===== src/rtl/mem_ctrl_if.sv =====
// Cache-side request bus and SRAM-side access bus of mem_ctrl.
// slave is the controller's view, master the view of the cache/SRAM environment.
interface mem_ctrl_if #(
   parameter int ADDR_WIDTH = 16,
   parameter int DATA_WIDTH = 32,
   parameter int AW         = 12
);
   logic                  mem_valid_i;
   logic                  mem_we_i;
   logic [ADDR_WIDTH-1:0] mem_adr_i;
   logic [DATA_WIDTH-1:0] mem_wdata_i;
   logic                  mem_ready_o;
   logic [DATA_WIDTH-1:0] mem_rdata_o;
   logic                  sram_en_o;
   logic                  sram_we_o;
   logic [AW-1:0]         sram_adr_o;
   logic [DATA_WIDTH-1:0] sram_wdata_o;
   logic [DATA_WIDTH-1:0] sram_rdata_i;

   modport slave (
      input  mem_valid_i, mem_we_i, mem_adr_i, mem_wdata_i, sram_rdata_i,
      output mem_ready_o, mem_rdata_o, sram_en_o, sram_we_o, sram_adr_o, sram_wdata_o
   );

   modport master (
      output mem_valid_i, mem_we_i, mem_adr_i, mem_wdata_i, sram_rdata_i,
      input  mem_ready_o, mem_rdata_o, sram_en_o, sram_we_o, sram_adr_o, sram_wdata_o
   );
endinterface


===== src/rtl/mem_ctrl.sv =====
// Single-request cache-to-SRAM controller with programmable wait latency.
// Optional MEM_CTRL_STATS_EN adds saturating read/write/out-of-range counters.
module mem_ctrl #(
   parameter int ADDR_WIDTH = 16,
   parameter int DATA_WIDTH = 32,
   parameter int MEM_WORDS  = 4096,
   parameter int LATENCY    = 3
) (
   input  logic        clk_i,
   input  logic        rst_i,
   mem_ctrl_if.slave   bus
`ifdef MEM_CTRL_STATS_EN
   ,
   output logic [15:0] rd_cnt_o,
   output logic [15:0] wr_cnt_o,
   output logic [15:0] oor_cnt_o
`endif
);
   // state   | meaning
   // IDLE    | waiting for mem_valid_i
   // WAIT    | counting down LATENCY wait cycles
   // ACCESS  | SRAM strobe issued
   // CAPTURE | SRAM read data in flight
   // RESP    | completion pulse issued
   // HOLD    | waiting for mem_valid_i to drop
   localparam int AW = $clog2(MEM_WORDS);
   localparam logic [ADDR_WIDTH:0] DEPTH = (ADDR_WIDTH+1)'(MEM_WORDS);

   typedef enum logic [2:0] {IDLE, WAIT, ACCESS, CAPTURE, RESP, HOLD} state_e;

   state_e                state_q, state_d;
   logic [3:0]            cnt_q, cnt_d;
   logic                  we_q, we_d;
   logic [ADDR_WIDTH-1:0] adr_q, adr_d;
   logic [DATA_WIDTH-1:0] wdata_q, wdata_d;
   logic                  oor;

   logic                  ready_q;
   logic [DATA_WIDTH-1:0] rdata_q;
   logic                  sram_en_q;
   logic                  sram_we_q;
   logic [AW-1:0]         sram_adr_q;
   logic [DATA_WIDTH-1:0] sram_wdata_q;

   assign oor = {1'b0, adr_q} >= DEPTH;

   always_comb begin
      state_d = state_q;
      cnt_d   = cnt_q;
      we_d    = we_q;
      adr_d   = adr_q;
      wdata_d = wdata_q;
      case (state_q)
         IDLE: begin
            if (bus.mem_valid_i) begin
               we_d    = bus.mem_we_i;
               adr_d   = bus.mem_adr_i;
               wdata_d = bus.mem_wdata_i;
               cnt_d   = 4'(LATENCY);
               state_d = (LATENCY == 0) ? ACCESS : WAIT;
            end
         end
         WAIT: begin
            cnt_d = cnt_q - 4'd1;
            if (cnt_q <= 4'd1) state_d = ACCESS;
         end
         ACCESS:  state_d = CAPTURE;
         CAPTURE: state_d = RESP;
         RESP:    state_d = HOLD;
         HOLD: begin
            if (!bus.mem_valid_i) state_d = IDLE;
         end
         default: state_d = IDLE;
      endcase
   end

   // Outputs are registered from the current state, so each state's effect
   // appears on the pins one cycle after that state is entered.
   always_ff @(posedge clk_i) begin
      if (rst_i) begin
         state_q      <= IDLE;
         cnt_q        <= '0;
         we_q         <= 1'b0;
         adr_q        <= '0;
         wdata_q      <= '0;
         ready_q      <= 1'b0;
         rdata_q      <= '0;
         sram_en_q    <= 1'b0;
         sram_we_q    <= 1'b0;
         sram_adr_q   <= '0;
         sram_wdata_q <= '0;
      end else begin
         state_q   <= state_d;
         cnt_q     <= cnt_d;
         we_q      <= we_d;
         adr_q     <= adr_d;
         wdata_q   <= wdata_d;
         ready_q   <= (state_q == RESP);
         sram_en_q <= (state_q == ACCESS) && !oor;
         sram_we_q <= (state_q == ACCESS) && !oor && we_q;
         if (state_q == ACCESS) begin
            sram_adr_q   <= adr_q[AW-1:0];
            sram_wdata_q <= wdata_q;
         end
         if ((state_q == RESP) && !we_q) rdata_q <= oor ? '0 : bus.sram_rdata_i;
      end
   end

   assign bus.mem_ready_o  = ready_q;
   assign bus.mem_rdata_o  = rdata_q;
   assign bus.sram_en_o    = sram_en_q;
   assign bus.sram_we_o    = sram_we_q;
   assign bus.sram_adr_o   = sram_adr_q;
   assign bus.sram_wdata_o = sram_wdata_q;

`ifdef MEM_CTRL_STATS_EN
   logic [15:0] rd_cnt_q, wr_cnt_q, oor_cnt_q;

   always_ff @(posedge clk_i) begin
      if (rst_i) begin
         rd_cnt_q  <= '0;
         wr_cnt_q  <= '0;
         oor_cnt_q <= '0;
      end else if (state_q == RESP) begin
         if (oor) begin
            if (oor_cnt_q != 16'hFFFF) oor_cnt_q <= oor_cnt_q + 16'd1;
         end else if (we_q) begin
            if (wr_cnt_q != 16'hFFFF) wr_cnt_q <= wr_cnt_q + 16'd1;
         end else begin
            if (rd_cnt_q != 16'hFFFF) rd_cnt_q <= rd_cnt_q + 16'd1;
         end
      end
   end

   assign rd_cnt_o  = rd_cnt_q;
   assign wr_cnt_o  = wr_cnt_q;
   assign oor_cnt_o = oor_cnt_q;
`endif
endmodule


===== src/flat_wrapper.sv =====
// flat-port wrapper written by rule: the top's interface ports become plain ports
module mem_ctrl_flat 
#(
   parameter int ADDR_WIDTH = 16,
   parameter int DATA_WIDTH = 32,
   parameter int MEM_WORDS  = 4096,
   parameter int LATENCY    = 3
)
  (clk_i, rst_i, bus_mem_valid_i, bus_mem_we_i, bus_mem_adr_i, bus_mem_wdata_i, bus_sram_rdata_i, bus_mem_ready_o, bus_mem_rdata_o, bus_sram_en_o, bus_sram_we_o, bus_sram_adr_o, bus_sram_wdata_o);
  mem_ctrl_if #(.ADDR_WIDTH(ADDR_WIDTH), .DATA_WIDTH(DATA_WIDTH), .AW(12)) bus_i ();
  input  logic clk_i;
  input  logic rst_i;
  input wire logic [$bits(bus_i.mem_valid_i)-1:0] bus_mem_valid_i;
  input wire logic [$bits(bus_i.mem_we_i)-1:0] bus_mem_we_i;
  input wire logic [$bits(bus_i.mem_adr_i)-1:0] bus_mem_adr_i;
  input wire logic [$bits(bus_i.mem_wdata_i)-1:0] bus_mem_wdata_i;
  input wire logic [$bits(bus_i.sram_rdata_i)-1:0] bus_sram_rdata_i;
  output wire logic [$bits(bus_i.mem_ready_o)-1:0] bus_mem_ready_o;
  output wire logic [$bits(bus_i.mem_rdata_o)-1:0] bus_mem_rdata_o;
  output wire logic [$bits(bus_i.sram_en_o)-1:0] bus_sram_en_o;
  output wire logic [$bits(bus_i.sram_we_o)-1:0] bus_sram_we_o;
  output wire logic [$bits(bus_i.sram_adr_o)-1:0] bus_sram_adr_o;
  output wire logic [$bits(bus_i.sram_wdata_o)-1:0] bus_sram_wdata_o;
  assign bus_i.mem_valid_i = bus_mem_valid_i;
  assign bus_i.mem_we_i = bus_mem_we_i;
  assign bus_i.mem_adr_i = bus_mem_adr_i;
  assign bus_i.mem_wdata_i = bus_mem_wdata_i;
  assign bus_i.sram_rdata_i = bus_sram_rdata_i;
  assign bus_mem_ready_o = bus_i.mem_ready_o;
  assign bus_mem_rdata_o = bus_i.mem_rdata_o;
  assign bus_sram_en_o = bus_i.sram_en_o;
  assign bus_sram_we_o = bus_i.sram_we_o;
  assign bus_sram_adr_o = bus_i.sram_adr_o;
  assign bus_sram_wdata_o = bus_i.sram_wdata_o;
  mem_ctrl #(.ADDR_WIDTH(ADDR_WIDTH), .DATA_WIDTH(DATA_WIDTH), .MEM_WORDS(MEM_WORDS), .LATENCY(LATENCY)) u_core (.clk_i(clk_i), .rst_i(rst_i), .bus(bus_i));
endmodule

===== config.mk =====
export PLATFORM = asap7
export DESIGN_NAME = mem_ctrl_flat
export DESIGN_NICKNAME = d
export VERILOG_FILES = /design/src/rtl/mem_ctrl_if.sv /design/src/rtl/mem_ctrl.sv /design/src/flat_wrapper.sv
export SDC_FILE = /design/constraint.sdc
export NUM_CORES = 1
export LEC_CHECK = 0
export ABC_CLOCK_PERIOD_IN_PS = 470
export BUFFER_PORTS_ARGS = -buffer_cell BUFx2_ASAP7_75t_R
export CAP_MARGIN = 20
export CORE_MARGIN = 1
export CORE_UTILIZATION = 45
export CORNER = WC
export DETAILED_ROUTE_END_ITERATION = 16
export GPL_TIMING_DRIVEN = 1
export PLACE_DENSITY = 0.67
export SYNTH_ARGS = -nofsm -noshare
export SYNTH_HDL_FRONTEND = slang
export SYNTH_SLANG_ARGS = --single-unit
export TNS_END_PERCENT = 100

===== constraint.sdc =====
# times in ps, capacitances in fF
create_clock -name clk_i -period 470 [get_ports clk_i]
set_input_delay 141 -clock clk_i [delete_from_list [all_inputs] [get_ports clk_i]]
set_output_delay 141 -clock clk_i [all_outputs]
set_load 5 [all_outputs]

# Word level (Yosys, flattened, before mapping)
# Cells that the tools add are included.
word_totals:
  mem_count: 0
  regBits: 135
  ram_bits: 0
  latch_bits: 0
  elab_cells: 39
  out_inout_bits: 79
  inputBits: 84
  mem_bits_ro: 0
op_classes:
  n_shift: 0
  addsub: 1
  eq_ne: 8
  multipliers: 0
  n_bitwise: 0
  order_cmp: 2
  div: 0
  muxes: 7
  reduce_logical: 10
op_table:
  columns: ["cell", "n"]
  rows:
  - ["$mux W32", 1]
  - ["$pmux W3 S6", 1]
  - ["$ge A16 B13 Y1 const B", 1]
  - ["$mux W3", 3]
  - ["$pmux W4 S2", 1]
  - ["$eq A3 B2 Y1 const B", 2]
  - ["$eq A3 B3 Y1 const B", 2]
  - ["$le A4 B1 Y1 const B", 1]
  - ["$mux W4", 1]
  - ["$ne A2 B2 Y1 const B", 2]
  - ["$reduce_and A2 Y1", 2]
  - ["$sub A4 B1 Y4 const B", 1]
  - ["$eq A3 B1 Y1 const B", 1]
  - ["$logic_and A1 B1 Y1", 3]
  - ["$logic_not A3 Y1", 1]
  - ["$reduce_and A3 Y1", 1]
  - ["$logic_not A1 Y1", 2]
  - ["$ne A2 B1 Y1 const B", 1]
  - ["$reduce_bool A2 Y1", 1]

# Depth between registers and ports, before layout
# Gate-level depths: netlist of the first run.
depth:
  word_depth: 4
  depth_mapped: 8
  mapped_depth_nobuf: 4

# Worst setup path after synthesis of the first run
# Ideal clock, no wire load.
synth_path:
  kind: "input to register"
  startpoint: "in rst_i"
  endpoint: "reg u_core.sram_adr_q[0], in the netlist u_core.bus.sram_adr_o[0]"
  setup_slack_ps: 76.5
  arrival_time_ps: 365.9
  path_stages: 6
  path_buffers: 4
  required_ps: 442.4
  path_cell_list: "BUFx3 > INVx1 > BUFx2 > BUFx2 > OA211x2 > BUFx2"
synth_lines:
  columns: ["item", "line_no", "text"]
  rows:
  - ["from (decl)", "flat_wrapper.sv:12", "input logic rst_i;"]
  - ["to (signal assigned)", "mem_ctrl.sv:102", "sram_adr_q <= adr_q[AW-1:0];"]
  - ["to (decl)", "mem_ctrl.sv:42", "logic [AW-1:0] sram_adr_q;"]
# No word-level cell between the ends.

# Worst setup path after layout of the first run
layout_path:
  startpoint: "reg u_core.rdata_q[17], in the netlist u_core.bus.mem_rdata_o[17]"
  endpoint: "out bus_mem_rdata_o[17]"
layout_lines:
  columns: ["item", "line_no", "text"]
  rows:
  - ["from (decl)", "mem_ctrl.sv:39", "logic [DATA_WIDTH-1:0] rdata_q;"]
  - ["from (signal assigned)", "mem_ctrl.sv:105", "if ((state_q == RESP) && !we_q) rdata_q <= oor ? '0 : bus.sram_rdata_i;"]
  - ["to (decl)", "flat_wrapper.sv:19", "output wire logic [$bits(bus_i.mem_rdata_o)-1:0] bus_mem_rdata_o;"]
# No word-level cell between the ends.

==> results of run 1 <==
area by class of cell:
type / instances / area share
flip-flops and latches: 135 / 0.413
repair buffers: 174 / 0.137
clock buffers: 27 / 0.0662
multi-input cells: 287 / 0.309
well taps: 102 / 0.0312
clock inverters: 4 / 0.00367
inverters: 88 / 0.0408
power breakdown:
group / internal (mW) / switching (mW) / leakage, nW / total, mW
sequential: 0.348 / 0.0274 / 358 / 0.375
clock: 0.227 / 0.109 / 139 / 0.336
combinational: 0.0972 / 0.122 / 728 / 0.220
total: 0.672 / 0.259 / 1230 / 0.932
worst register-to-register path, stage by stage, from the launching register on:
cell	delay, ps
DFFHQNx1_ASAP7_75t_R	119
INVx2_ASAP7_75t_R	35
OR3x1_ASAP7_75t_R	56
BUFx6f_ASAP7_75t_R	68
NAND2x1_ASAP7_75t_R	59
OA211x2_ASAP7_75t_R	46
cells by family (layout without fill, tap and decap cells):
logic type,after synthesis,after routing,share of synthesized area
AND/OR/NAND/NOR,150,150,0.150
XOR/XNOR,1,1,0.00180
flip-flops,135,135,0.441
AO/OA/AOI/OAI,136,136,0.178
buffers and inverters,262,293,0.229
cell usage after synthesis, types with 4 or more instances:
library cell	count	area share
DFFHQNx1_ASAP7_75t_R	135	0.44
AOI21x1_ASAP7_75t_R	5	0.0065
BUFx4f_ASAP7_75t_R	4	0.0052
OR3x1_ASAP7_75t_R	6	0.0059
BUFx2_ASAP7_75t_R	123	0.10
INVx1_ASAP7_75t_R	87	0.043
AO32x1_ASAP7_75t_R	32	0.042
AND3x1_ASAP7_75t_R	7	0.0069
NOR2x1_ASAP7_75t_R	32	0.031
BUFx3_ASAP7_75t_R	4	0.0039
OA211x2_ASAP7_75t_R	94	0.12
NAND2x1_ASAP7_75t_R	94	0.092
BUFx12f_ASAP7_75t_R	4	0.012
BUFx6f_ASAP7_75t_R	39	0.064
sequential cells by signal, summed over array words and instances (netlist names):
name / cells
u_core.bus.mem_rdata_o: 32
u_core.bus.sram_wdata_o: 32
u_core.wdata_q: 32
u_core.adr_q: 16
u_core.bus.sram_adr_o: 12
u_core.cnt_q: 4
u_core.state_q: 3
u_core.bus.mem_ready_o: 1
u_core.bus.sram_en_o: 1
u_core.bus.sram_we_o: 1
u_core.we_q: 1
routing by layer:
metal  share of wire  track usage
M2              0.38        0.153
M3              0.42        0.126
M4              0.15       0.0565
M5             0.048       0.0297
M6                 0            0
M7                 0            0
worst paths after layout:
kind                              startpoint                         end  cells after the start
hold reg to reg                  u_core.we_q        u_core.bus.sram_we_o                      2
setup reg to reg           u_core.state_q[2]          u_core.wdata_q[23]                      5
hold / removal          bus_sram_rdata_i[18]  u_core.bus.mem_rdata_o[18]                      2
setup / recovery  u_core.bus.mem_rdata_o[17]         bus_mem_rdata_o[17]                      2
through the flow:
| step | setup WS [ps] | util | hold WS (ps) |
|---|---|---|---|
| after global placement | 51.2 | 0.459 | 107 |
| after detailed placement | 44.9 | 0.459 | 106 |
| final | 52.5 | 0.493 | 53.4 |
| after CTS | 49.7 | 0.493 | 50.1 |
| after floorplan | 76.5 | - | 101 |
| after global routing | 39.5 | 0.493 | 45.9 |
==> results.md, run 1 <==
- Antenna cell count: 0
- Slew at the pin closest to its max-slew limit: 205 ps
- Routed length on M3: 658 um
- Flip-flop and latch count after synthesis: 135
- Number of different library cells in the post-synthesis netlist: 26
- Clock edge transition at the registers on the reported setup and hold paths: 23 ps
- Critical path required time: 329 ps
- Starting density of the core: 0.461
- Worst min path class: in -> reg
- Dominant synthesized flop cell: DFFHQNx1_ASAP7_75t_R
- Area of all sequential standard cells: 39.4 um^2
- Worst clock skew: 7.21 ps
- Setup TNS Final: 0 ps
- Yosys Warn Count: 1
- Drt drc: 0
- Die Height: 16.1 um
- Number of setup violations in the final report: 0
- Worst path max stage delay: 88 ps
- Static Leak: 1230 nW
- PostCTS Resize Cnt: 0
- GP Congestion: 0.554
- Time the worst path needs with I/O delays and setup: 417 ps
- Endpoint class of the critical path: output port
- Highest attainable clock frequency: 2400 MHz
- Biggest fanout along the worst timing path: 2
- Number of global-route vias before repair: 5264
- Async set or reset register ratio after synthesis: 0
- Result of the run: finished clean
- Crit path buffers/inverters: 2
- Clock buffer count from CTS: 17
- Startpoint class of the critical path: flop
- Slowest-stage cell, CP: DFFHQNx1_ASAP7_75t_R
- Multi-input gate area: 29.4 um^2
- Most common cell after layout, fill and taps aside: BUFx2_ASAP7_75t_R
- Die Outline Area: 259 um^2
- Maximum number of pins on one net before global-route repair: 70
- Rows: 51
- Sequential element share of the synthesized area: 0.441
- Average wire per standard cell: 1.90 um
- Final Cycle Share: 0.888
- Fillcell total: 965
- Placed standard-cell area: 88.7 um^2
- Post-detailed-route count of antenna-violating nets: 0
- Iter 0 DRT Violations: 167
- Clock Sink Count: 135
- Buffer cell driving the clock tree root: BUFx4_ASAP7_75t_R
- Max Root-Sink Buffers: 2
- Share of final-layout standard cells stronger than drive strength 1: 0.434
- Final hold viol count: 0
- Pins over their slew limit: 0
- TritonCTS clock tree: built
- H-tree depth: 4
- Via count normalized by instance count: 6.54
- Hold-fix buffers at CTS: 0
- Vias post-DR: 5342
- Final layout net count: 787
- Classification of the worst setup path: reg -> out
- Postcts setup bufs: 0
- Peak supply drop: 3060 uV
- Most frequent cells in the layout: 164 x BUFx2_ASAP7_75t_R, 135 x DFFHQNx1_ASAP7_75t_R, 94 x NAND2x1_ASAP7_75t_R, 94 x OA211x2_ASAP7_75t_R, 86 x INVx1_ASAP7_75t_R
- Detailed-placement wirelength estimate: 1.09 mm
- Overall track demand over capacity in global routing: 0.0734
- Total Wirelength: 1.56 mm
- Setup repair after global routing missed its margin: no
- Non-Filler Instances: 817
- I/O pins: 163
- Max-cap violation count: 0
- Post-synthesis instance total: 684
- Fin area: 95.4 um^2
- M4 WL: 238 um
- Area growth, synth to finish: 6.93%
- Overflow left after global routing: 0
- PD cells: 9770 nW/um^2
- Chip width: 16.1 um
- Input/output buffers: 162
- Cell family with most CP delay: flip-flops
- Data arrival time of the critical path: 276 ps
- Count of placed standard cells including taps: 786
- Worst-Skew Late Latency: 122 ps
- Syn avg cell area: 0.130 um^2
- Global-route wire length before repair: 2.48 mm
- Register-to-register setup slack: 64 ps
- WL M2: 585 um
- Netlist area before placement: 89.2 um^2
- Crit path cell chain: INVx1 -> BUFx2
- Placeable Area: 193 um^2
- Total iterations of the first detailed-routing run: 4
- Post-Syn Nets: 768
- Total power: 932 uW
- Tightest slew margin relative to the limit: 0.359
Note: power is estimated with default switching activity, not from simulation.
==> inputs of run 2 (changes only) <==
--- a/config.mk
+++ b/config.mk
@@ -8,12 +8,14 @@
 export ABC_CLOCK_PERIOD_IN_PS = 470
 export BUFFER_PORTS_ARGS = -buffer_cell BUFx2_ASAP7_75t_R
 export CAP_MARGIN = 20
+export CELL_PAD_IN_SITES_DETAIL_PLACEMENT = 0
+export CELL_PAD_IN_SITES_GLOBAL_PLACEMENT = 2
 export CORE_MARGIN = 1
-export CORE_UTILIZATION = 45
+export CORE_UTILIZATION = 35
 export CORNER = WC
 export DETAILED_ROUTE_END_ITERATION = 16
 export GPL_TIMING_DRIVEN = 1
-export PLACE_DENSITY = 0.67
+export PLACE_DENSITY = 0.93
 export SYNTH_ARGS = -nofsm -noshare
 export SYNTH_HDL_FRONTEND = slang
 export SYNTH_SLANG_ARGS = --single-unit
==> results.md, run 2 (synthesis gave the netlist of run 1 again) <==
- Hold wc startpoint: bus_sram_rdata_i[27]
- Max-cap violation count: 0 (unchanged)
- Global-route wire length before repair: 2.47 mm (-0.40%)
- Cell-internal power: 661 uW (-1.6%)
- Postcts setup bufs: 0 (unchanged)
- Die Height: 18.0 um (+12%)
- Iter 0 DRT Violations: 205 (+23%)
- Placeable Area: 249 um^2 (+29%)
- Overflow left after global routing: 0 (unchanged)
- Antenna cell count: 0 (unchanged)
- Starting density of the core: 0.358 (-0.104)
- TritonCTS clock tree: built
- Vias post-DR: 5371 (+0.54%)
- Via count normalized by instance count: 6.46 (-1.2%)
- Clk pwr share: 0.354 (-0.007)
- Most common cell after layout, fill and taps aside: BUFx2_ASAP7_75t_R
- Startpoint class of the critical path: flop
- Placed standard-cell area: 89.2 um^2 (+0.58%)
- Setup repair after global routing missed its margin: no
- Chip width: 18.0 um (+12%)
- Reg power frac: 0.408 (+0.005)
- Time the worst path needs with I/O delays and setup: 417 ps (-0.129 ps)
- Final layout net count: 787 (unchanged)
- Number of global-route vias before repair: 4906 (-6.8%)
- Highest attainable clock frequency: 2400 MHz (about the same)
- Worst clock skew: 7.35 ps (+0.148 ps)
- Buffer cell driving the clock tree root: BUFx4_ASAP7_75t_R
- Most frequent cells in the layout: 162 x BUFx2_ASAP7_75t_R, 135 x DFFHQNx1_ASAP7_75t_R, 94 x NAND2x1_ASAP7_75t_R, 94 x OA211x2_ASAP7_75t_R, 86 x INVx1_ASAP7_75t_R
- Detailed-placement wirelength estimate: 1.07 mm (-1.9%)
- Worst-Skew Late Latency: 123 ps (about the same)
- Endpoint class of the critical path: flop
- Data arrival time of the critical path: 517 ps (+240 ps)
- Switching share of total power: 0.281 (+0.00297)
- Count of placed standard cells including taps: 800 (+1.8%)
- PD cells: 9630 nW/um^2 (-1.4%)
- Static Leak: 1220 nW (-0.23%)
- Final Cycle Share: 0.888 (about the same)
- Depth of the most critical reg-to-reg path: 5 (unchanged)
- Post-detailed-route count of antenna-violating nets: 0 (unchanged)
- Rows: 58 (+14%)
- Average wire per standard cell: 1.90 um (about the same)
- Total iterations of the first detailed-routing run: 4 (unchanged)
- Overall track demand over capacity in global routing: 0.0597 (-0.0138)
- Combinational share of power: 0.238 (+0.002)
- Crit path buffers/inverters: 2 (unchanged)
- Biggest fanout along the worst timing path: 60 (+58)
- I/O pins: 163 (unchanged)
- Slowest-stage cell, CP: DFFHQNx1_ASAP7_75t_R
- Hold-fix buffers at CTS: 0 (unchanged)
- Die Outline Area: 323 um^2 (+25%)
- Classification of the worst setup path: reg -> reg
- Area growth, synth to finish: 7.21%
- Crit path cell chain: INVx2 -> OR3x1 -> BUFx6f -> NAND2x1 -> OA211x2
- Input/output buffers: 162 (unchanged)
- Max Root-Sink Buffers: 2 (unchanged)
- GP Congestion: 0.538 (-2.8%)
- Fin area: 95.6 um^2 (+0.26%)
- Fillcell total: 1184 (+23%)
- Tightest slew margin relative to the limit: 0.345 (-0.0137)
- Non-Filler Instances: 831 (+1.7%)
- Final hold slack: 52.1 ps (-1.27 ps)
- Hold path depth: 2 (unchanged)
- Reg-to-reg critical path endpoint: u_core.wdata_q[23]
- Register-to-register setup slack: 53 ps (-11 ps)
- Cell family with most CP delay: flip-flops
- Switching power: 259 uW (-0.13%)
- Worst Setup Slack post-DPL: 45.2 ps (+0.308 ps)
- Worst min path class: in -> reg
- PostCTS Resize Cnt: 0 (unchanged)
- Total Wirelength: 1.58 mm (+1.7%)
- Min-Delay Endpoint: u_core.bus.mem_rdata_o[27]
- Share of final-layout standard cells stronger than drive strength 1: 0.434 (unchanged)
- Critical path required time: 569 ps (+240 ps)
- Peak supply drop: 2880 uV (-6.0%)
- Worst path max stage delay: 122 ps (+34 ps)
- Clock Sink Count: 135 (unchanged)
- Drt drc: 0 (unchanged)
- Maximum number of pins on one net before global-route repair: 61 (-13%)
- Final hold viol count: 0 (unchanged)
- Setup TNS Final: 0 ps (unchanged)
- Startpoint of the worst-slack reg-to-reg timing path: u_core.state_q[2]
- Slew at the pin closest to its max-slew limit: 210 ps (+4.39 ps)
- Result of the run: finished clean
- Pins over their slew limit: 0 (unchanged)
- Clock edge transition at the registers on the reported setup and hold paths: 24 ps (about the same)
- Fraction of the core area covered by cells at the end of the flow: 0.383 (-0.110)
- Total power: 921 uW (-1.2%)
- Worst setup margin: 52.7 ps (+0.129 ps)
- Number of setup violations in the final report: 0 (unchanged)
- Clock buffer count from CTS: 17 (unchanged)
- H-tree depth: 4 (unchanged)
==> run 2: cell types whose count changed in the layout (fill, tap and decap cells not counted) <==
| cell | previous run | this run |
|---|---|---|
| BUFx2_ASAP7_75t_R | 164 | 162 |
| INVx5_ASAP7_75t_R | 2 | 3 |
| BUFx5_ASAP7_75t_R | 3 | 1 |
| BUFx3_ASAP7_75t_R | 5 | 7 |
| BUFx24_ASAP7_75t_R | 5 | 3 |
| INVx3_ASAP7_75t_R | 3 | 1 |
| BUFx10_ASAP7_75t_R | 18 | 22 |
| BUFx4f_ASAP7_75t_R | 3 | 1 |
| INVx4_ASAP7_75t_R | 0 | 1 |
| BUFx6f_ASAP7_75t_R | 2 | 4 |
==> run 2: cell type report <==
| cell class | instances | area [um^2] | share of cell area |
|---|---|---|---|
| sequential | 135 | 39.4 | 0.412 |
| multi-input combinational | 287 | 29.4 | 0.308 |
| timing repair buffer | 174 | 13.1 | 0.137 |
| clock buffer | 27 | 6.02 | 0.0630 |
| inverter | 88 | 3.91 | 0.0409 |
| tap | 116 | 3.38 | 0.0354 |
| clock inverter | 4 | 0.379 | 0.00396 |
==> run 2: routing by layer <==
layer  GRT usage  vias to the layer above  wire [um]
M3        0.0990                      325        644
M5        0.0238                        2         69
M7             0                        -          0
M4        0.0469                       79        238
M2         0.129                     2805        630
M6             0                        0          0
M1             -                     2160          -
==> run 2: worst max-delay path by stage <==
stage,startpoint,endpoint,cells past startpoint
finish,u_core.state_q[2],u_core.wdata_q[23],5
global route,u_core.bus.mem_rdata_o[18],bus_mem_rdata_o[18],2
global placement,bus_mem_valid_i,u_core.wdata_q[24],6
detailed placement,bus_mem_valid_i,u_core.wdata_q[21],6
CTS,u_core.bus.mem_rdata_o[8],bus_mem_rdata_o[8],2
floorplan,rst_i,u_core.bus.sram_adr_o[0],6
==> run 2: power by group through the flow <==
stage | clock (mW) | combinational [mW] | sequential (mW)
after floorplan | 0 | 0.258 | 0.380
after global placement | 0 | 0.218 | 0.386
after detailed placement | 0 | 0.220 | 0.385
after CTS | 0.329 | 0.221 | 0.376
after global routing | 0.338 | 0.231 | 0.378
final | 0.326 | 0.219 | 0.376
==> run 2: worst register-to-register path: stages (launching register included) <==
cell,delay [ps]
DFFHQNx1_ASAP7_75t_R,122
INVx2_ASAP7_75t_R,40
OR3x1_ASAP7_75t_R,61
BUFx6f_ASAP7_75t_R,57
NAND2x1_ASAP7_75t_R,71
OA211x2_ASAP7_75t_R,45
==> inputs of run 3 (changes only) <==
--- a/config.mk
+++ b/config.mk
@@ -13,6 +13,7 @@
 export CORE_MARGIN = 1
 export CORE_UTILIZATION = 35
 export CORNER = WC
+export CTS_BUF_LIST = BUFx8_ASAP7_75t_R BUFx16f_ASAP7_75t_R
 export DETAILED_ROUTE_END_ITERATION = 16
 export GPL_TIMING_DRIVEN = 1
 export PLACE_DENSITY = 0.93
==> results.md, run 3 (synthesis gave the netlist of run 1 again) <==
- Result of the run: finished clean
- Global-route wire length before repair: 2.48 mm (+0.53%)
- Worst path max stage delay: 128 ps (+7 ps)
- Startpoint class of the critical path: flop
- Non-Filler Instances: 831 (unchanged)
- Slowest-stage cell, CP: DFFHQNx1_ASAP7_75t_R
- Input/output buffers: 162 (unchanged)
- Total power: 955 uW (+3.7%)
- Setup repair after global routing missed its margin: no
- Maximum number of pins on one net before global-route repair: 61 (unchanged)
- Die Outline Area: 323 um^2 (unchanged)
- Highest attainable clock frequency: 2410 MHz (+0.43%)
- Drt drc: 0 (unchanged)
- Endpoint class of the critical path: flop
- Overall track demand over capacity in global routing: 0.0599 (+0.000256)
- TritonCTS clock tree: built
- Worst setup margin: 54.4 ps (+1.77 ps)
- Starting density of the core: 0.358 (unchanged)
- Iter 0 DRT Violations: 183 (-11%)
- Setup TNS Final: 0 ps (unchanged)
- Final hold viol count: 0 (unchanged)
- Classification of the worst setup path: reg -> reg
- Final Cycle Share: 0.884 (-0.00377)
- Biggest fanout along the worst timing path: 60 (unchanged)
- Fillcell total: 1175 (-0.76%)
- Startpoint of the worst-slack reg-to-reg timing path: u_core.state_q[0]
- Worst-Skew Late Latency: 110 ps (-12 ps)
- Average wire per standard cell: 1.91 um (+0.25%)
- Reg-to-reg critical path endpoint: u_core.wdata_q[21]
- Die Height: 18.0 um (unchanged)
- Hold-fix buffers at CTS: 0 (unchanged)
- Critical path startpoint: u_core.state_q[0]
- Capture point of the worst path: u_core.wdata_q[21]
- Tightest slew margin relative to the limit: 0.345 (-0.000550)
- Placed standard-cell area: 89.2 um^2 (unchanged)
- Register-to-register setup slack: 54 ps (+2 ps)
- Most frequent cells in the layout: 162 x BUFx2_ASAP7_75t_R, 135 x DFFHQNx1_ASAP7_75t_R, 94 x NAND2x1_ASAP7_75t_R, 94 x OA211x2_ASAP7_75t_R, 86 x INVx1_ASAP7_75t_R
- Most common cell after layout, fill and taps aside: BUFx2_ASAP7_75t_R
- Placeable Area: 249 um^2 (unchanged)
- Time the worst path needs with I/O delays and setup: 416 ps (-1.77 ps)
- Overflow left after global routing: 0 (unchanged)
- Depth of the most critical reg-to-reg path: 5 (unchanged)
- Slew at the pin closest to its max-slew limit: 210 ps (+0.176 ps)
- Final layout net count: 787 (unchanged)
- Clock Sink Count: 135 (unchanged)
- Detailed-placement wirelength estimate: 1.07 mm (unchanged)
- Share of final-layout standard cells stronger than drive strength 1: 0.434 (unchanged)
- Pins over their slew limit: 0 (unchanged)
- Clock buffer count from CTS: 17 (unchanged)
- Post-detailed-route count of antenna-violating nets: 0 (unchanged)
- Clock edge transition at the registers on the reported setup and hold paths: 19 ps (-5 ps)
- Number of setup violations in the final report: 0 (unchanged)
- Total Wirelength: 1.59 mm (+0.25%)
- GP Congestion: 0.538 (unchanged)
- H-tree depth: 4 (unchanged)
- Buffer cell driving the clock tree root: BUFx8_ASAP7_75t_R
- PostCTS Resize Cnt: 0 (unchanged)
- Static Leak: 1240 nW (+1.5%)
- Via count normalized by instance count: 6.46 (about the same)
- Peak supply drop: 3080 uV (+7.3%)
- PD cells: 9910 nW/um^2 (+2.9%)
- Postcts setup bufs: 0 (unchanged)
- Crit path cell chain: NAND2x2 -> OR3x1 -> BUFx6f -> NAND2x1 -> OA211x2
- Data arrival time of the critical path: 501 ps (-16 ps)
- I/O pins: 163 (unchanged)
- Antenna cell count: 0 (unchanged)
- Chip width: 18.0 um (unchanged)
- Max-cap violation count: 0 (unchanged)
- Count of placed standard cells including taps: 800 (unchanged)
- Routed length on M3: 656 um (+1.9%)
- Max Root-Sink Buffers: 2 (unchanged)
- Total iterations of the first detailed-routing run: 4 (unchanged)
- Worst clock skew: 7.81 ps (+0.456 ps)
- M4 WL: 240 um (+0.84%)
- Vias post-DR: 5370 (-0.019%)
- Fin area: 96.4 um^2 (+0.81%)
- Number of global-route vias before repair: 4949 (+0.88%)
- Worst Setup Slack post-DPL: 45.2 ps (unchanged)
- WL M2: 622 um (-1.3%)
- Area growth, synth to finish: 8.08%
- Rows: 58 (unchanged)
- Worst min path class: in -> reg
- Critical path required time: 555 ps (-14 ps)
run 3: power breakdown:
part / switching, mW / internal [mW]
clock network: 0.123 / 0.235
logic: 0.121 / 0.0977
registers: 0.0280 / 0.349
total: 0.272 / 0.682
run 3: worst max-delay path: cells and delay by family (launching register included):
| family | cells | cell delay, ps |
|---|---|---|
| and+or+nand+nor | 3 | 127 |
| buffers and inverters | 1 | 59 |
| AOI/OAI and AO/OA | 1 | 45 |
| DFF | 1 | 128 |
run 3: layer usage:
layer / vias to the layer above / GRT usage / share of wire
M1: 2160 / - / -
M5: 2 / 0.0204 / 0.042
M4: 82 / 0.0495 / 0.15
M3: 322 / 0.101 / 0.41
M7: - / 0 / 0
M2: 2804 / 0.128 / 0.39
M6: 0 / 0 / 0
run 3: per-stage QoR:
stage,util,hold WS (ps)
floorplan,-,101
finish,0.386,65.7
CTS,0.386,61.9
detailed placement,0.358,106
global route,0.386,60.5
global placement,0.358,106
run 3: cell type report:
type | instances | area (um^2) | area share
inverters | 88 | 3.91 | 0.0405
well taps | 116 | 3.38 | 0.0351
clock inverters | 10 | 0.729 | 0.00756
flip-flops and latches | 135 | 39.4 | 0.408
repair buffers | 174 | 13.1 | 0.136
multi-input cells | 287 | 29.4 | 0.305
clock buffers | 21 | 6.44 | 0.0669
run 3: how the worst min path moves through the flow:
stage / slack (ps) / start / end / cells after the start
after floorplan: 101 / u_core.we_q / u_core.bus.sram_we_o / 2
after global placement: 106 / u_core.we_q / u_core.bus.sram_we_o / 2
after detailed placement: 106 / u_core.we_q / u_core.bus.sram_we_o / 2
after CTS: 62 / bus_sram_rdata_i[20] / u_core.bus.mem_rdata_o[20] / 2
after global routing: 60 / bus_sram_rdata_i[27] / u_core.bus.mem_rdata_o[27] / 2
final: 66 / bus_sram_rdata_i[27] / u_core.bus.mem_rdata_o[27] / 2
